[src/rtl/mod_fp_add_sub.sv]
// Four-stage pipelined floating-point adder/subtractor with round-to-nearest-even.
// Subnormals are treated as zero. NaN results are canonical quiet NaNs.
module mod_fp_add_sub #(
  parameter int EXP_W = 5,
  parameter int MAN_W = 10
) (
  input  logic                     clk,
  input  logic                     rst,
  input  logic [EXP_W+MAN_W:0]     in_A,
  input  logic [EXP_W+MAN_W:0]     in_B,
  input  logic                     in_Sub,
  input  logic                     in_En,
  output logic [EXP_W+MAN_W:0]     out_Out,
  output logic                     out_Ready,
  output logic                     out_Overflow,
  output logic                     out_Invalid
);
  localparam int W      = 1 + EXP_W + MAN_W;
  localparam int MX     = MAN_W + 4;             // hidden + frac + guard/round/sticky
  localparam int MR     = MAN_W + 2;             // rounded mantissa incl. carry
  localparam int EW     = EXP_W + $clog2(MX) + 2; // exponent with headroom for borrow
  localparam int STAGES = 3;
  localparam logic [EXP_W-1:0] EXP_ONES = '1;
  localparam logic [W-1:0]     QNAN     = {1'b0, EXP_ONES, 1'b1, {(MAN_W-1){1'b0}}};
  localparam logic [EW-1:0]    EMAX     = EW'((1 << EXP_W) - 1);

  typedef struct packed {
    logic         spec;
    logic         inv;
    logic [W-1:0] val;
  } spec_t;

  typedef struct packed {
    spec_t            sp;
    logic             sign;
    logic             eff_sub;
    logic [EXP_W-1:0] exp;
    logic [EXP_W-1:0] diff;
    logic [MAN_W:0]   man_big;
    logic [MAN_W:0]   man_small;
  } s1_t;

  typedef struct packed {
    spec_t            sp;
    logic             sign;
    logic             eff_sub;
    logic [EXP_W-1:0] exp;
    logic [MAN_W:0]   man_big;
    logic [MX-1:0]    small_al;
  } s2_t;

  typedef struct packed {
    spec_t         sp;
    logic          sign;
    logic          zero;
    logic [EW-1:0] exp;
    logic [MX-1:0] nm;
  } s3_t;

  logic [STAGES:0] vld_pipe;
  s1_t s1_d, s1_q;
  s2_t s2_d, s2_q;
  s3_t s3_d, s3_q;

  // S1: unpack, apply subtract, order by magnitude, detect special results
  logic             sa, sb;
  logic [EXP_W-1:0] ea, eb;
  logic [MAN_W-1:0] fa, fb;
  logic             a_zero, b_zero, a_inf, b_inf, a_nan, b_nan, a_big;
  logic [W-2:0]     mag_a, mag_b;

  always_comb begin
    sa     = in_A[W-1];
    sb     = in_B[W-1] ^ in_Sub;
    ea     = in_A[W-2:MAN_W];
    eb     = in_B[W-2:MAN_W];
    fa     = in_A[MAN_W-1:0];
    fb     = in_B[MAN_W-1:0];
    a_zero = (ea == '0);
    b_zero = (eb == '0);
    a_inf  = (ea == EXP_ONES) && (fa == '0);
    b_inf  = (eb == EXP_ONES) && (fb == '0);
    a_nan  = (ea == EXP_ONES) && (fa != '0);
    b_nan  = (eb == EXP_ONES) && (fb != '0);
    mag_a  = a_zero ? '0 : in_A[W-2:0];
    mag_b  = b_zero ? '0 : in_B[W-2:0];
    a_big  = (mag_a >= mag_b);

    s1_d         = '0;
    s1_d.eff_sub = sa ^ sb;
    if (a_big) begin
      s1_d.sign      = sa;
      s1_d.exp       = ea;
      s1_d.diff      = ea - eb;
      s1_d.man_big   = a_zero ? '0 : {1'b1, fa};
      s1_d.man_small = b_zero ? '0 : {1'b1, fb};
    end else begin
      s1_d.sign      = sb;
      s1_d.exp       = eb;
      s1_d.diff      = eb - ea;
      s1_d.man_big   = b_zero ? '0 : {1'b1, fb};
      s1_d.man_small = a_zero ? '0 : {1'b1, fa};
    end

    if (a_nan || b_nan || (a_inf && b_inf && (sa != sb))) begin
      s1_d.sp.spec = 1'b1;
      s1_d.sp.inv  = 1'b1;
      s1_d.sp.val  = QNAN;
    end else if (a_inf || b_inf) begin
      s1_d.sp.spec = 1'b1;
      s1_d.sp.val  = {a_inf ? sa : sb, EXP_ONES, {MAN_W{1'b0}}};
    end else if (a_zero && b_zero) begin
      s1_d.sp.spec = 1'b1;
      s1_d.sp.val  = {sa & sb, {(W-1){1'b0}}};
    end
  end

  // S2: align the smaller operand, folding shifted-out bits into sticky
  logic [MX-1:0] ext_small, shifted;

  always_comb begin
    ext_small = {s1_q.man_small, 3'b000};
    shifted   = '0;
    if (32'(s1_q.diff) >= MAN_W + 3) begin
      shifted[0] = |s1_q.man_small;
    end else begin
      shifted    = ext_small >> s1_q.diff;
      shifted[0] = shifted[0] | (|(ext_small & ~({MX{1'b1}} << s1_q.diff)));
    end
    s2_d          = '0;
    s2_d.sp       = s1_q.sp;
    s2_d.sign     = s1_q.sign;
    s2_d.eff_sub  = s1_q.eff_sub;
    s2_d.exp      = s1_q.exp;
    s2_d.man_big  = s1_q.man_big;
    s2_d.small_al = shifted;
  end

  // S3: add/subtract magnitudes, then normalise (carry right, leading zeros left)
  logic [MX:0]   big_x, small_x, sum;
  logic [EW-1:0] lz, exp_n;
  logic [MX-1:0] nm;
  logic          found;

  always_comb begin
    big_x   = {1'b0, s2_q.man_big, 3'b000};
    small_x = {1'b0, s2_q.small_al};
    sum     = s2_q.eff_sub ? (big_x - small_x) : (big_x + small_x);
    lz      = '0;
    found   = 1'b0;
    for (int i = MX - 1; i >= 0; i--) begin
      if (!found && sum[i]) begin
        lz    = EW'(MX - 1 - i);
        found = 1'b1;
      end
    end
    if (sum[MX]) begin
      nm    = {sum[MX:2], sum[1] | sum[0]};
      exp_n = EW'(s2_q.exp) + EW'(1);
    end else begin
      nm    = sum[MX-1:0] << lz;
      exp_n = EW'(s2_q.exp) - lz;
    end
    s3_d      = '0;
    s3_d.sp   = s2_q.sp;
    s3_d.nm   = nm;
    s3_d.exp  = exp_n;
    // exact cancellation is +0; underflow flushes to a zero carrying the result sign
    s3_d.sign = (sum == '0) ? 1'b0 : s2_q.sign;
    s3_d.zero = (sum == '0) || exp_n[EW-1] || (exp_n == '0);
  end

  // S4: round to nearest even, renormalise on carry, pack
  logic          rnd_up;
  logic [MR-1:0] mant_r;
  logic [EW-1:0] exp_r;
  logic [MAN_W-1:0] frac_r;
  logic [W-1:0]  res;
  logic          res_ovf, res_inv;

  always_comb begin
    rnd_up  = s3_q.nm[2] & (s3_q.nm[3] | s3_q.nm[1] | s3_q.nm[0]);
    mant_r  = {1'b0, s3_q.nm[MX-1:3]} + MR'(rnd_up);
    exp_r   = s3_q.exp + EW'(mant_r[MR-1]);
    frac_r  = mant_r[MR-1] ? mant_r[MAN_W:1] : mant_r[MAN_W-1:0];
    res     = {s3_q.sign, exp_r[EXP_W-1:0], frac_r};
    res_ovf = 1'b0;
    res_inv = 1'b0;
    if (s3_q.sp.spec) begin
      res     = s3_q.sp.val;
      res_inv = s3_q.sp.inv;
    end else if (s3_q.zero) begin
      res = {s3_q.sign, {(W-1){1'b0}}};
    end else if (exp_r >= EMAX) begin
      res     = {s3_q.sign, EXP_ONES, {MAN_W{1'b0}}};
      res_ovf = 1'b1;
    end
  end

  always_ff @(posedge clk) begin
    if (rst) begin
      vld_pipe     <= '0;
      out_Out      <= '0;
      out_Overflow <= 1'b0;
      out_Invalid  <= 1'b0;
    end else begin
      vld_pipe <= {vld_pipe[STAGES-1:0], in_En};
      if (vld_pipe[STAGES-1]) begin
        out_Out      <= res;
        out_Overflow <= res_ovf;
        out_Invalid  <= res_inv;
      end
    end
  end

  always_ff @(posedge clk) begin
    if (in_En)       s1_q <= s1_d;
    if (vld_pipe[0]) s2_q <= s2_d;
    if (vld_pipe[1]) s3_q <= s3_d;
  end

  assign out_Ready = vld_pipe[STAGES];

endmodule

[config.mk]
export PLATFORM = asap7
export DESIGN_NAME = mod_fp_add_sub
export DESIGN_NICKNAME = d
export VERILOG_FILES = /design/src/rtl/mod_fp_add_sub.sv
export SDC_FILE = /design/constraint.sdc
export NUM_CORES = 1
export LEC_CHECK = 0
export BUFFER_PORTS_ARGS = -buffer_cell BUFx2_ASAP7_75t_R
export CAP_MARGIN = 20
export CELL_PAD_IN_SITES_DETAIL_PLACEMENT = 1
export CELL_PAD_IN_SITES_GLOBAL_PLACEMENT = 1
export CORE_ASPECT_RATIO = 0.9
export CORE_MARGIN = 1
export CORE_UTILIZATION = 34
export CORNER = WC
export DETAILED_ROUTE_END_ITERATION = 12
export GPL_ROUTABILITY_DRIVEN = 0
export PLACE_DENSITY = 0.66
export SETUP_SLACK_MARGIN = 20.0
export SYNTH_ARGS = -nofsm -noshare
export SYNTH_HDL_FRONTEND = slang
export SYNTH_SLANG_ARGS = --single-unit
[constraint.sdc]
# times in ps, capacitances in fF
create_clock -name clk -period 1175 [get_ports clk]
set_input_delay 117.5 -clock clk [delete_from_list [all_inputs] [get_ports clk]]
set_output_delay 117.5 -clock clk [all_outputs]
set_load 5 [all_outputs]
-- After elaboration in Yosys (flattened, before gate mapping)
Index checks and enable logic that the tools add are counted.
- register bits: 169
- input port bits: 36
- output and inout port bits: 19
- logic and storage cells: 156
- $add $sub $neg: 8
- magnitude comparators: 3
- eq/ne operators: 3
- shifts and indexed selects: 3
- mux-type cells: 49
- bitwise operators: 10
- reduce and logical (&&, ||, !) cells: 49
- operators with widths (kind ; number):
    11-bit two-way mux ; 15
    15-bit two-way mux ; 5
    16-bit two-way mux ; 3
    32-bit two-way mux ; 1
    1-bit two-way mux ; 23
    1-bit logical AND ; 20
    10-bit logical NOT ; 2
    10-bit nonzero test ; 2
    14-bit by 14-bit adder with 15-bit output ; 1
    15-bit >= comparator ; 1
    15-bit logical NOT ; 1
    14-bit by 14-bit subtractor with 15-bit output ; 1
    14-bit bitwise AND ; 1
    14-bit inverter ; 1
    14-bit OR reduction ; 1
    14-bit by 11-bit left shift with 14-bit output ; 1
    14-bit by 5-bit left shift with 14-bit output (first input constant) ; 1
    14-bit by 5-bit right shift with 14-bit output ; 1
    1-bit logical NOT ; 13
    13-bit two-way mux ; 1
    11-bit by 1-bit adder with 12-bit output ; 1
    11-bit by 1-bit adder with 11-bit output ; 1
    11-bit by 5-bit >= comparator with 1-bit output (second input constant) ; 1
    11-bit logical NOT ; 1
    14 further kinds ; 26

-- Logic depth before layout (Yosys ltp)
Gate-level depths: netlist of the first run.
- depth in word-level cells: 46
- mapped depth: 21
- depth with buffers taken out: 20

-- Worst setup path after synthesis of the first run
No wires, ideal clock.
- kind: register to register
- start point: reg s2_q[3] (netlist bit)
- end point: reg s3_q[25] (netlist bit)
- library setup time: 8.5 ps
- arrival: 1018.9 ps
- data required time: 1166.5 ps
- setup slack: 147.6 ps
- cell stages (with the launch flop): 22
- path buffers: 2
- period minus slack after synthesis: 1027.4 ps
- path through: DFFHQNx1 -> OR2x2 -> FAx1 -> INVx1 -> OA211x2 -> OA31x2 -> OA211x2 -> OR5x1 -> OR3x1 -> AOI21x1 -> OA21x2 -> INVx1 -> BUFx3 -> FAx1 -> INVx1 -> OR3x1 -> AO221x1 -> NAND3x1 -> XOR2x2 -> AO31x2 -> OA211x2 -> BUFx2
- cells in the longest elaborated chain, start to end: 46
- elaborated cells on any way between the ends: 61
- those cells by class: add/sub (3); mux (28); reduce/logical (30)
- ends and longest elaborated chain (element ; line ; source):
    start, declared ; 62 ; s2_t s2_d, s2_q;
    start signal, assigned ; 218 ; if (vld_pipe[0]) s2_q <= s2_d;
    14-bit by 14-bit adder with 15-bit output or 14-bit by 14-bit subtractor with 15-bit output (tied branches) ; 148 ; sum = s2_q.eff_sub ? (big_x - small_x) : (big_x + small_x);
    15-bit two-way mux * ; 148 ;
    1-bit two-way mux ; 152 ; if (!found && sum[i]) begin
    1-bit logical NOT ; 152 ;
    1-bit logical AND ; 152 ;
    1-bit two-way mux ; 152 ;
    1-bit logical NOT ; 152 ;
    1-bit logical AND ; 152 ;
    [30 not listed] ; -- ;
    1-bit two-way mux ; 152 ;
    1-bit logical NOT ; 152 ;
    1-bit logical AND ; 152 ;
    11-bit two-way mux ; 152 ;
    5-bit by 11-bit subtractor with 11-bit output ; 162 ; exp_n = EW'(s2_q.exp) - lz;
    11-bit two-way mux ; 157 ; if (sum[MX]) begin
    11-bit logical NOT or 1-bit logical OR (tied branches) ; 170 ; s3_d.zero = (sum == '0) || exp_n[EW-1] || (exp_n == '0);
    1-bit logical OR * ; 170 ;
    end signal, assigned ; 219 ; if (vld_pipe[1]) s3_q <= s3_d;
    end, declared ; 63 ; s3_t s3_d, s3_q;
Mark *: on every way between the ends. The rest lies on a longest branch, timed or not.
A chain may end at the register's enable or synchronous reset.

-- Worst setup path after layout of the first run
Ends and elaborated chain as after synthesis.

==> results of run 1 <==
-- flip-flops by register name (all words and copies together), names as in the netlist --
name and count:
big_x 11, ext_small 11, out_Invalid 1, out_Out 16, out_Overflow 1, s1_q 28
s2_q 26, s3_q 28, vld_pipe 4
-- per-layer routing --
layer  vias up  global-route usage [%]  wire length, microns
M6           0                       0                     0
M5           0                    1.19                    33
M7           -                       0                     0
M2        6049                    18.9                  1510
M4          39                    1.53                   140
M3         320                    14.8                  1510
M1        4228                       -                     -
-- logic make-up (layout without fill, tap and decap cells) --
kind of cell    Yosys count  in the layout  share of synthesized area (%)
flops                   126            126                           25.7
compound gates          417            417                           33.9
simple gates            381            381                           24.8
buf+inv                 209            222                           9.14
xor+xnor                 40             40                           4.49
fa+ha+maj                20             20                           1.94
-- metrics by stage --
stage,util (%),cell area [sq um],setup slack [ps]
6_report,37.3,154,118
5_1_grt,37.3,154,77.7
4_1_cts,37.3,154,126
3_5_place_dp,35.0,145,130
3_3_place_gp,35.0,145,138
2_1_floorplan,-,143,148
-- critical path: stages (launching register included) --
cell      delay [ps]
DFFHQNx1          98
OR2x2             49
FAx1              31
INVx1             36
OA211x2           63
OA31x2            46
OA211x2           51
OR5x1             99
OR3x1             61
AO21x2            51
NOR3x1            50
OA21x2            51
INVx1             17
FAx1              46
INVx1             32
OR3x1             53
AO221x1           54
NAND3x1           27
XOR2x2            48
AO31x2            30
OA211x2           51
-- synthesized netlist by cell type (all sizes together), types with 9 or more instances --
cell type  instances
OA211             71
OR3               45
AO32              19
INV              118
OAI21             18
MAJ               18
AOI21             46
OR5               11
XOR2              14
BUF               91
NAND3              9
AO21             102
AND2              66
NOR2              32
AND4              11
OR2               32
DFFHQN           126
OA21              82
AO221             14
OAI22              9
NAND2            108
OR4               20
AO22              14
XNOR2             26
AND3              38
-- report_power, final --
| part | total, mW | internal, mW | leakage (nW) | switching [mW] |
|---|---|---|---|---|
| logic | 0.244 | 0.125 | 1210 | 0.118 |
| registers | 0.155 | 0.130 | 382 | 0.0246 |
| clock network | 0.173 | 0.119 | 190 | 0.0532 |
-- layout make-up --
type	instances	area, sq um
Multi-Input combinational cell	858	93.1
Timing Repair Buffer	72	5.29
Sequential cell	126	36.8
Tap cell	142	4.14
Inverter	118	5.21
Clock buffer	25	8.02
Clock inverter	7	1.40
Fill cell	2436	259
-- worst max path at each step --
stage                        from       end  slack [ps]  cells after the start
after global placement    s2_q[3]  s3_q[25]         138                     20
after floorplan           s2_q[3]  s3_q[25]         148                     21
after CTS                 s2_q[3]  s3_q[25]         126                     20
after detailed placement  s2_q[3]  s3_q[25]         130                     20
final                     s2_q[3]  s3_q[25]         118                     20
after global routing      s2_q[3]  s3_q[25]          78                     20
==> run summary, run 1 <==
The largest driver fanout on the critical path was 7; the area of the placeable core was 413 sq um. The worst setup path is launched from a register. The share of post-route cells with drive strength above 1 was 37.6%. The number of buffers inserted by post-CTS setup repair is 0, and the depth of the worst hold-timing path is 2. The pin count of the biggest net entering global routing was 42. For the worst setup path, the data required time is 1276 ps.

The number of placed instances, taps included, is 1316. The tools report the remaining antenna violation count after routing as 0. The logs give 34.6% for the effective utilization at floorplan and 1159 ps for the worst path arrival time.

Master cell of the clock root buffer: BUFx8. The clock passes through at most 2 buffers. The first detailed-routing pass ran for 4 iterations. The logs give 0 for the total setup violations reported at the end of the flow and 507 sq um for the die outline area. In the synthesized netlist the async set-or-reset flop fraction comes to 0%. The run gives 118 ps as the register-to-register setup slack. In this run the mean area of a mapped cell was 0.120 sq um.

The number of nets handed over by synthesis was 1231. The die is 21.5 microns tall. Setup repair after global routing left no endpoint under its margin. For the pin with the worst max-slew slack, the measured transition is 225 ps.

The remaining global-route overflow was 0; the total power density per cell area was 3720 nW/um^2. Dividing the detail-routed wire length by the instance count gives 2.37 microns. The number of buffer cells added on primary ports works out to 54.

By startpoint and endpoint, the worst setup path is classified as register to register. The launch instance of the worst min-delay path is rst. The area share of the largest cell type after synthesis is 25.7%, and the maximum frequency from static timing analysis is 0.946 GHz. In the routed design, unresolved DRC markers number 0. In the finished design, the share of the clock period the worst path needs comes to 90.0%.

In the synthesized netlist, the number of instances is 1193. The clock slew seen by the registers of the worst setup and hold paths was 19 ps; the total power was 572 uW. The tools report the count of instances resized after the clock tree is built as 0. The run finished with clean final reports. The H-tree was split into 4 levels. The beginning of the worst register-to-register path is s2_q[3]. In the synthesized netlist the dominant register cell turns out to be DFFHQNx1. The path class of the lowest-slack min-delay path is input port to register. The clock net sink count was 126. For the final standard cell count with taps included and fillers excluded, the log shows 1348. After detailed routing, the total wire length is 3.20 mm.

The number of distinct library cell variants in the gate-level netlist after synthesis came out at 50. In this run the cell area of the synthesized design comes to 143 sq um. The antenna cell count came out at 0. The area growth from synthesis to final layout was 7.70%; the top-level I/O count was 55. Across the routed clock network, the largest skew measured is 10.6 ps.

The worst register-to-register path ends at s3_q[25]. Counting flops and latches in the post-synthesis netlist gives 126. The clock reaches the later pin of the worst-skew pair after 114 ps.

Hold repair after CTS inserted 0 buffers. Summed over all instances, the cell type with the most area after synthesis is DFFHQNx1. The run gives 9702 as the number of global-route vias before repair. The run gives 0.00158 V as the worst-case vdd ir drop.

The tools report the leakage power figure as 1780 nW. Final hold analysis gives a worst-case slack of 39.7 ps. The number of nets in the final layout was 1231. The worst hold path terminates at vld_pipe[2]. TritonCTS built the clock tree.

By area the synthesized netlist is led by DFFHQNx1 26%, NAND2x1 6.6%, AO21x1 6.2%, OA21x2 5.9%, OA211x2 5.8%. In this run the core area contains 71 standard-cell rows. The number of synthesis warnings is 1. The number of vias after detailed routing came out at 10600.

The half-perimeter wire length after placement was 2.48 mm. For the number of violations reported at the end of detailed-routing iteration 0, the log shows 191. The first global-routing pass estimated 4.99 mm of wire.

Sequential cells were found to cover 25.7% of the synthesized design area. The kind of end point of the critical path was a register. Number of failing hold endpoints at the final stage: 0. The worst register-to-register path has a depth of 20. Counting I/O delays and the setup requirement, the final critical path takes 1057 ps. In the final timing run, aggregate negative setup slack is 0 ps.

Horizontal die dimension: 23.6 microns. The library cells used most frequently in the layout, excluding fill and tap cells, are 125 x DFFHQNx1, 115 x INVx1, 108 x NAND2x1. The tools report the relative slew slack as 29.6%. The number of pins exceeding their max-slew limit in the final report is 0, and the clock buffer count from CTS is 17. Most common library cell in the layout ignoring fill and taps: DFFHQNx1. The number of vias per cell after detailed routing works out to 7.89. The logs give 0 for the max-capacitance violation count and 7.51% for the global routing usage summed across all routing layers.
Power figures use the tool's default switching activity.
==> run 2: changes to the inputs <==
==> constraint.sdc (replaced) <==
# times in ps, capacitances in fF
create_clock -name clk -period 1175 [get_ports clk]
set_input_delay 58.75 -clock clk [delete_from_list [all_inputs] [get_ports clk]]
set_output_delay 58.75 -clock clk [all_outputs]
set_load 5 [all_outputs]
==> run summary, run 2 (synthesized netlist as in run 1, its figures left out) <==
The pin count of the biggest net entering global routing came out at 37. The area growth from synthesis to final layout was 6.64%. For the final hold slack, the log shows 11.6 ps. Setup repair after global routing left no endpoint under its margin. For the worst setup skew after layout, the log shows 11.9 ps. The number of vias per cell after detailed routing is 7.84.

The critical path contains buffers and inverters numbering 3 combined. The tools report the leakage power figure as 1750 nW. Wire segments on M3 add up to 1.51 mm in the final route. The H-tree level count was 4. In this run, post-CTS repair resized a total of 0 instances.

The clock slew seen by the registers of the worst setup and hold paths was 19 ps. The cell sitting at the root of the clock tree is a BUFx8. Setup violations remaining at the end of the flow were counted as 0. For this configuration, the core starts out at a cell density of 34.6%. The tools report the wire length of the first global-routing pass as 5.09 mm.

The number of global-route vias before repair came out at 9990. The area occupied by registers is 36.8 sq um, and the horizontal die dimension is 23.6 microns. The largest registers in the layout are s1_q (28), s3_q (28), s2_q (26). Relative slew slack: 37.5%. The most critical setup path has its startpoint at s2_q[3]. The transition at the pin with the smallest max-transition slack is 200 ps, and the number of failing hold endpoints at the final stage is 0. The run gives 2.51 mm as the half-perimeter wire length after placement. Detailed routing placed a total of 164 microns of wire on M4. The cell with the largest stage delay on the worst path is DFFHQNx1. The total overflow left after global routing is 0. Counting every sink on the clock net gives 126. Number of placement rows: 71.

The smallest clock period supported by the final layout is computed as 1063 ps. Based on the critical path, the design can be clocked at up to 0.941 GHz. The detailed router finished its first iteration with 232 violations. STA classifies the critical path endpoint as a register.

Clock latency on the worst-skew pair, taken at its later pin, is 116 ps. The tools report the area of the placeable core as 413 sq um. Worst setup path category: register to register. Traced cell by cell, the critical path runs through OR2x2, FAx1, INVx1, OA211x2, OA31x2, OA211x2, OR5x1, OR3x1, AO21x2, NOR3x1, OA21x2, INVx1, FAx1, INVx1, OR3x1, AO221x1, NAND3x1, XOR2x2, AO31x2, OA211x2. Data on the critical path arrives at its endpoint at 1164 ps. Global routing consumed, over all layers together, 7.71% of the routing resources. Launch instance of the worst min-delay path: in_A[15]. For the maximum root-to-sink buffer count, the log shows 2.

Path class of the lowest-slack min-delay path: input port to register. The average wire per standard cell came out at 2.38 microns. The largest single stage delay on the critical path is 98 ps. The final critical path takes up 90.5% of the cycle. The library cell used most frequently in the layout, excluding fill and tap cells, is DFFHQNx1.

Data on the critical path is required at its endpoint by 1276 ps. The top-level I/O count came out at 55. Of all nets on the critical path, the largest fanout is 7.

The flow ran to the end, and the final reports show no timing, DRC or antenna violations. After the last flow step, the layout net total stands at 1236. The clock buffer count from CTS was 17. In the layout the commonest cells are 125 x DFFHQNx1, 115 x INVx1, 108 x NAND2x1. The worst setup path is launched from a register. Once detail routing completed, the nets flagged for antenna violations numbered 0. The area used by multi-input combinational logic was 93.1 sq um.

The detailed router placed 10600 vias in this run. The tools report the routed wire length as 3.23 mm. Summed over all failing endpoints, the final setup total negative slack is 0 ps.

The startpoint identified for the worst register-to-register timing path is s2_q[3]. The max-capacitance violation count was 0; the antenna cell count was 0. The worst-case IR drop observed on VDD is 0.00124 V. Measured along the y axis, the die boundary spans 21.5 microns.

Largest delay contributor family on the critical path: compound AO/OA/AOI/OAI gates. In the final layout, the share of cells above drive strength 1 is 37.8%. After detailed routing, the number of remaining DRC violations is 0. The number of pins exceeding their max-slew limit in the final report is 0, and the number of buffer cells added on primary ports is 54. The floorplan step defined a die boundary enclosing 507 sq um. TritonCTS built the clock tree. The number of optimization iterations in the first detailed-route pass is 4, and the M2 wire length is 1.51 mm.

Counting the fill cells in the layout gives 2447. Total power density per cell area: 3580 nW/um^2.
-- run 2: cell types whose count changed in the layout (fill, tap and decap cells not counted), moves of 2 or more --
cell / delta
BUFx2: +7
BUFx24: -4
BUFx4f: +2
INVx5: +2
-- run 2: layout make-up --
type / count / share of cell area, %
clock buffer: 24 / 4.31
multi-input combinational: 858 / 61.1
timing repair buffer: 77 / 3.68
tap: 142 / 2.72
clock inverter: 8 / 0.660
sequential: 126 / 24.1
inverter: 118 / 3.41
-- run 2: worst register-to-register path, stage delays in order, from the launching register on --
cell and delay [ps]:
DFFHQNx1 98, OR2x2 48, FAx1 35, INVx1 36, OA211x2 63, OA31x2 47
OA211x2 51, OR5x1 97, OR3x1 60, AO21x2 52, NOR3x1 51, OA21x2 52
INVx1 18, FAx1 48, INVx1 32, OR3x1 53, AO221x1 54, NAND3x1 27
XOR2x2 48, AO31x2 30, OA211x2 51
-- run 2: worst paths after layout --
kind	cells after the start	slack, ps	endpoint
hold / removal	4	12	s1_q[49]
hold reg to reg	1	68	s3_q[44]
setup / recovery	20	112	s3_q[25]
setup reg to reg	20	112	s3_q[25]
-- run 2: per-layer routing --
layer	track usage, %	vias up	share of wire (%)
M7	0	-	0
M6	0	0	0
M5	1.59	0	1.3
M4	1.51	40	5.1
M3	14.7	341	47
M2	19.6	5987	47
M1	-	4238	-
-- run 2: report_power, final --
part | internal [mW] | switching [mW] | leakage, nW
Clock | 0.0959 | 0.0507 | 155
Combinational | 0.125 | 0.119 | 1210
Sequential | 0.130 | 0.0245 | 382
-- run 2: timing repair --
action                                  CTS  global route
hold buffers                              4             0
hold endpoints to repair                  9             0
endpoints found under the setup margin    0             0
setup buffers                             0             0
-- run 2: per-stage QoR --
| step | total power, mW | utilization, % | setup WS [ps] | std cells | instance area [sq um] |
|---|---|---|---|---|---|
| finish | 0.546 | 36.9 | 112 | 1353 | 152 |
| global route | 0.566 | 36.9 | 89.0 | 1353 | 152 |
| CTS | 0.549 | 36.9 | 118 | 1353 | 152 |
| detailed placement | 0.402 | 35.0 | 131 | 1317 | 145 |
| global placement | 0.400 | 35.0 | 140 | 1317 | 145 |
| floorplan | 0.379 | - | 148 | 1193 | 143 |
==> run 3: changes to the inputs <==
Settings changed: GPL_TIMING_DRIVEN from default to 0.
==> run summary, run 3 (synthesized netlist as in run 1, its figures left out) <==
The required time of the worst setup path is 1278 ps. The average wire per standard cell works out to 2.47 microns. In this run the clock root is driven by a BUFx8. The count of unresolved DRC violations after routing was 0. The finished cells cover 158 sq um.

The run gives 0.901 GHz as the maximum frequency from static timing analysis. Worst setup path category: register to register. The tools report the number of inserted filler cells in the final layout as 2528. After floorplanning, the core was divided into 71 placement rows. The horizontal die dimension works out to 23.6 microns.

The remaining antenna violation count after routing is 0, and the clock period minus final worst setup slack is 1110 ps. For the worst setup path, the data arrival time is 1214 ps. The H-tree level count was 4. Global routing consumed, over all layers together, 8.36% of the routing resources. TritonCTS built the clock tree. In this run the cell area measured after placement is 151 sq um. The pre-antenna-repair detailed-routing pass consisted of 4 iterations.

The transition at the pin with the smallest max-transition slack was 127 ps. Setup repair after global routing left no endpoint under its margin. Setup violations remaining at the end of the flow were counted as 0. The tools report the number of failing hold endpoints at the final stage as 0. Clock skew on the completed layout was measured at 10.3 ps.

The die outline area was 507 sq um; the remaining global-route overflow was 0. In this run, placement finished with an instance count of 1388. The half-perimeter wire length after placement is 2.85 mm, and the share of post-route cells with drive strength above 1 is 41.2%. The maximum root-to-sink buffer count was 2. The overall die height was 21.5 microns.

The final layout contains 1311 nets. Leaving out fill and tap cells, the most frequent cell in the layout is BUFx2. The depth of the worst register-to-register path was 21; the clock latency on the worst-skew pair was 115 ps. Using the TritonRoute via totals, the vias-per-cell ratio works out to 7.77.

After layout, the worst path uses 94.5% of the clock period. The number of global-route vias before repair is 10300, and the clock buffer count from CTS is 17. In this run the static leakage power is 1880 nW. The antenna cell count is 0, and the wire length of the first global-routing pass is 5.44 mm. Along the worst path, the maximum fanout reaches 7.

Clock slew seen by the registers of the worst setup and hold paths: 18 ps. The tree built by TritonCTS fans out to 126 sinks. Final setup TNS: 0 ps. The run gives 3.52 mm as the routed wire length. The tools report the number of pins exceeding their max-slew limit in the final report as 0.

The logs give 0.00117 V for the worst-case vdd ir drop and 60.2% for the relative slew slack. The placement-stage worst setup slack was 43.5 ps; the area growth from synthesis to final layout was 10.8%. STA classifies the critical path startpoint as a register.

Max-cap violations in this run came to 0. The initial utilization of the core area, before any placement, comes to 34.6%. Final standard cell count with taps included and fillers excluded: 1427. The tools report the final worst setup slack as 65.0 ps. In the layout the commonest cells are 132 x BUFx2, 126 x DFFHQNx1, 117 x INVx1. The largest registers in the layout are s1_q (28), s3_q (28), s2_q (26). The area of the placeable core came out at 413 sq um.

The kind of end point of the critical path was a register. The run finished with clean final reports. The run gives 55 as the top-level I/O count. The path class of the tightest hold or removal check is input port to register. Along the worst hold path, the cell count comes to 3.

The detailed router finished its first iteration with 197 violations. The total power density per cell area is 3490 nW/um^2. The number of buffer cells added on primary ports was 53. The routed layout has 11100 vias.

Entering global routing, the biggest net connects 17 pins.
run 3: final cells by class:
| cell class | count | area [sq um] | share of cell area [%] |
|---|---|---|---|
| tap | 142 | 4.14 | 2.61 |
| timing repair buffer | 61 | 4.45 | 2.81 |
| clock buffer | 24 | 6.25 | 3.95 |
| multi-input combinational | 858 | 93.1 | 58.8 |
| inverter | 118 | 5.18 | 3.27 |
| sequential | 126 | 36.7 | 23.2 |
| clock inverter | 7 | 0.627 | 0.396 |
| buffer | 91 | 7.90 | 4.99 |
run 3: routing by layer:
metal  share of wire (%)  wire length, microns  vias to the layer above  global-route usage, %
M5                   1.2                    44                        0                   1.41
M1                     -                     -                     4387                      -
M7                     0                     0                        -                      0
M2                    47                  1660                     6244                   21.0
M3                    47                  1650                      406                   16.3
M6                     0                     0                        0                      0
M4                   4.9                   173                       51                   1.82
run 3: timing repair:
| item | CTS | global route |
|---|---|---|
| setup endpoints to repair | 0 | 1 |
| setup buffers | 0 | 6 |
| resized for setup | 0 | 1 |
| hold buffers | 2 | 0 |
| hold endpoints to repair | 6 | 0 |
run 3: worst paths after layout:
kind / endpoint / slack [ps] / start
min: vld_pipe[1] / 5 / rst
max reg2reg: s3_q[25] / 65 / s2_q[3]
max: s3_q[25] / 65 / s2_q[3]
min reg2reg: s3_q[44] / 72 / s2_q[49]
run 3: where the power goes:
| group | internal, mW | switching, mW |
|---|---|---|
| logic | 0.135 | 0.129 |
| registers | 0.130 | 0.0186 |
| clock network | 0.0900 | 0.0482 |
run 3: worst max-delay path, stage by stage (launching register included):
cell	delay, ps
DFFHQNx1	101
OR2x2	50
FAx1	35
INVx1	37
OA211x2	65
OA31x2	48
OA211x2	52
OR5x1	98
OR3x1	61
AO21x2	51
NOR3x1	55
OA21x2	54
INVx1	18
FAx1	46
INVx1	31
OR3x1	56
AO221x1	55
NAND3x1	26
XOR2x2	48
AO31x2	30
OA211x2	50
BUFx2	31
run 3: metrics by stage:
step | power [mW] | hold slack, ps | utilization (%)
finish | 0.553 | 5.44 | 38.4
CTS | 0.554 | 0.170 | 38.2
floorplan | 0.379 | 71.0 | -
global placement | 0.414 | 77.1 | 36.5
global route | 0.572 | 4.47 | 38.4
detailed placement | 0.416 | 78.1 | 36.5
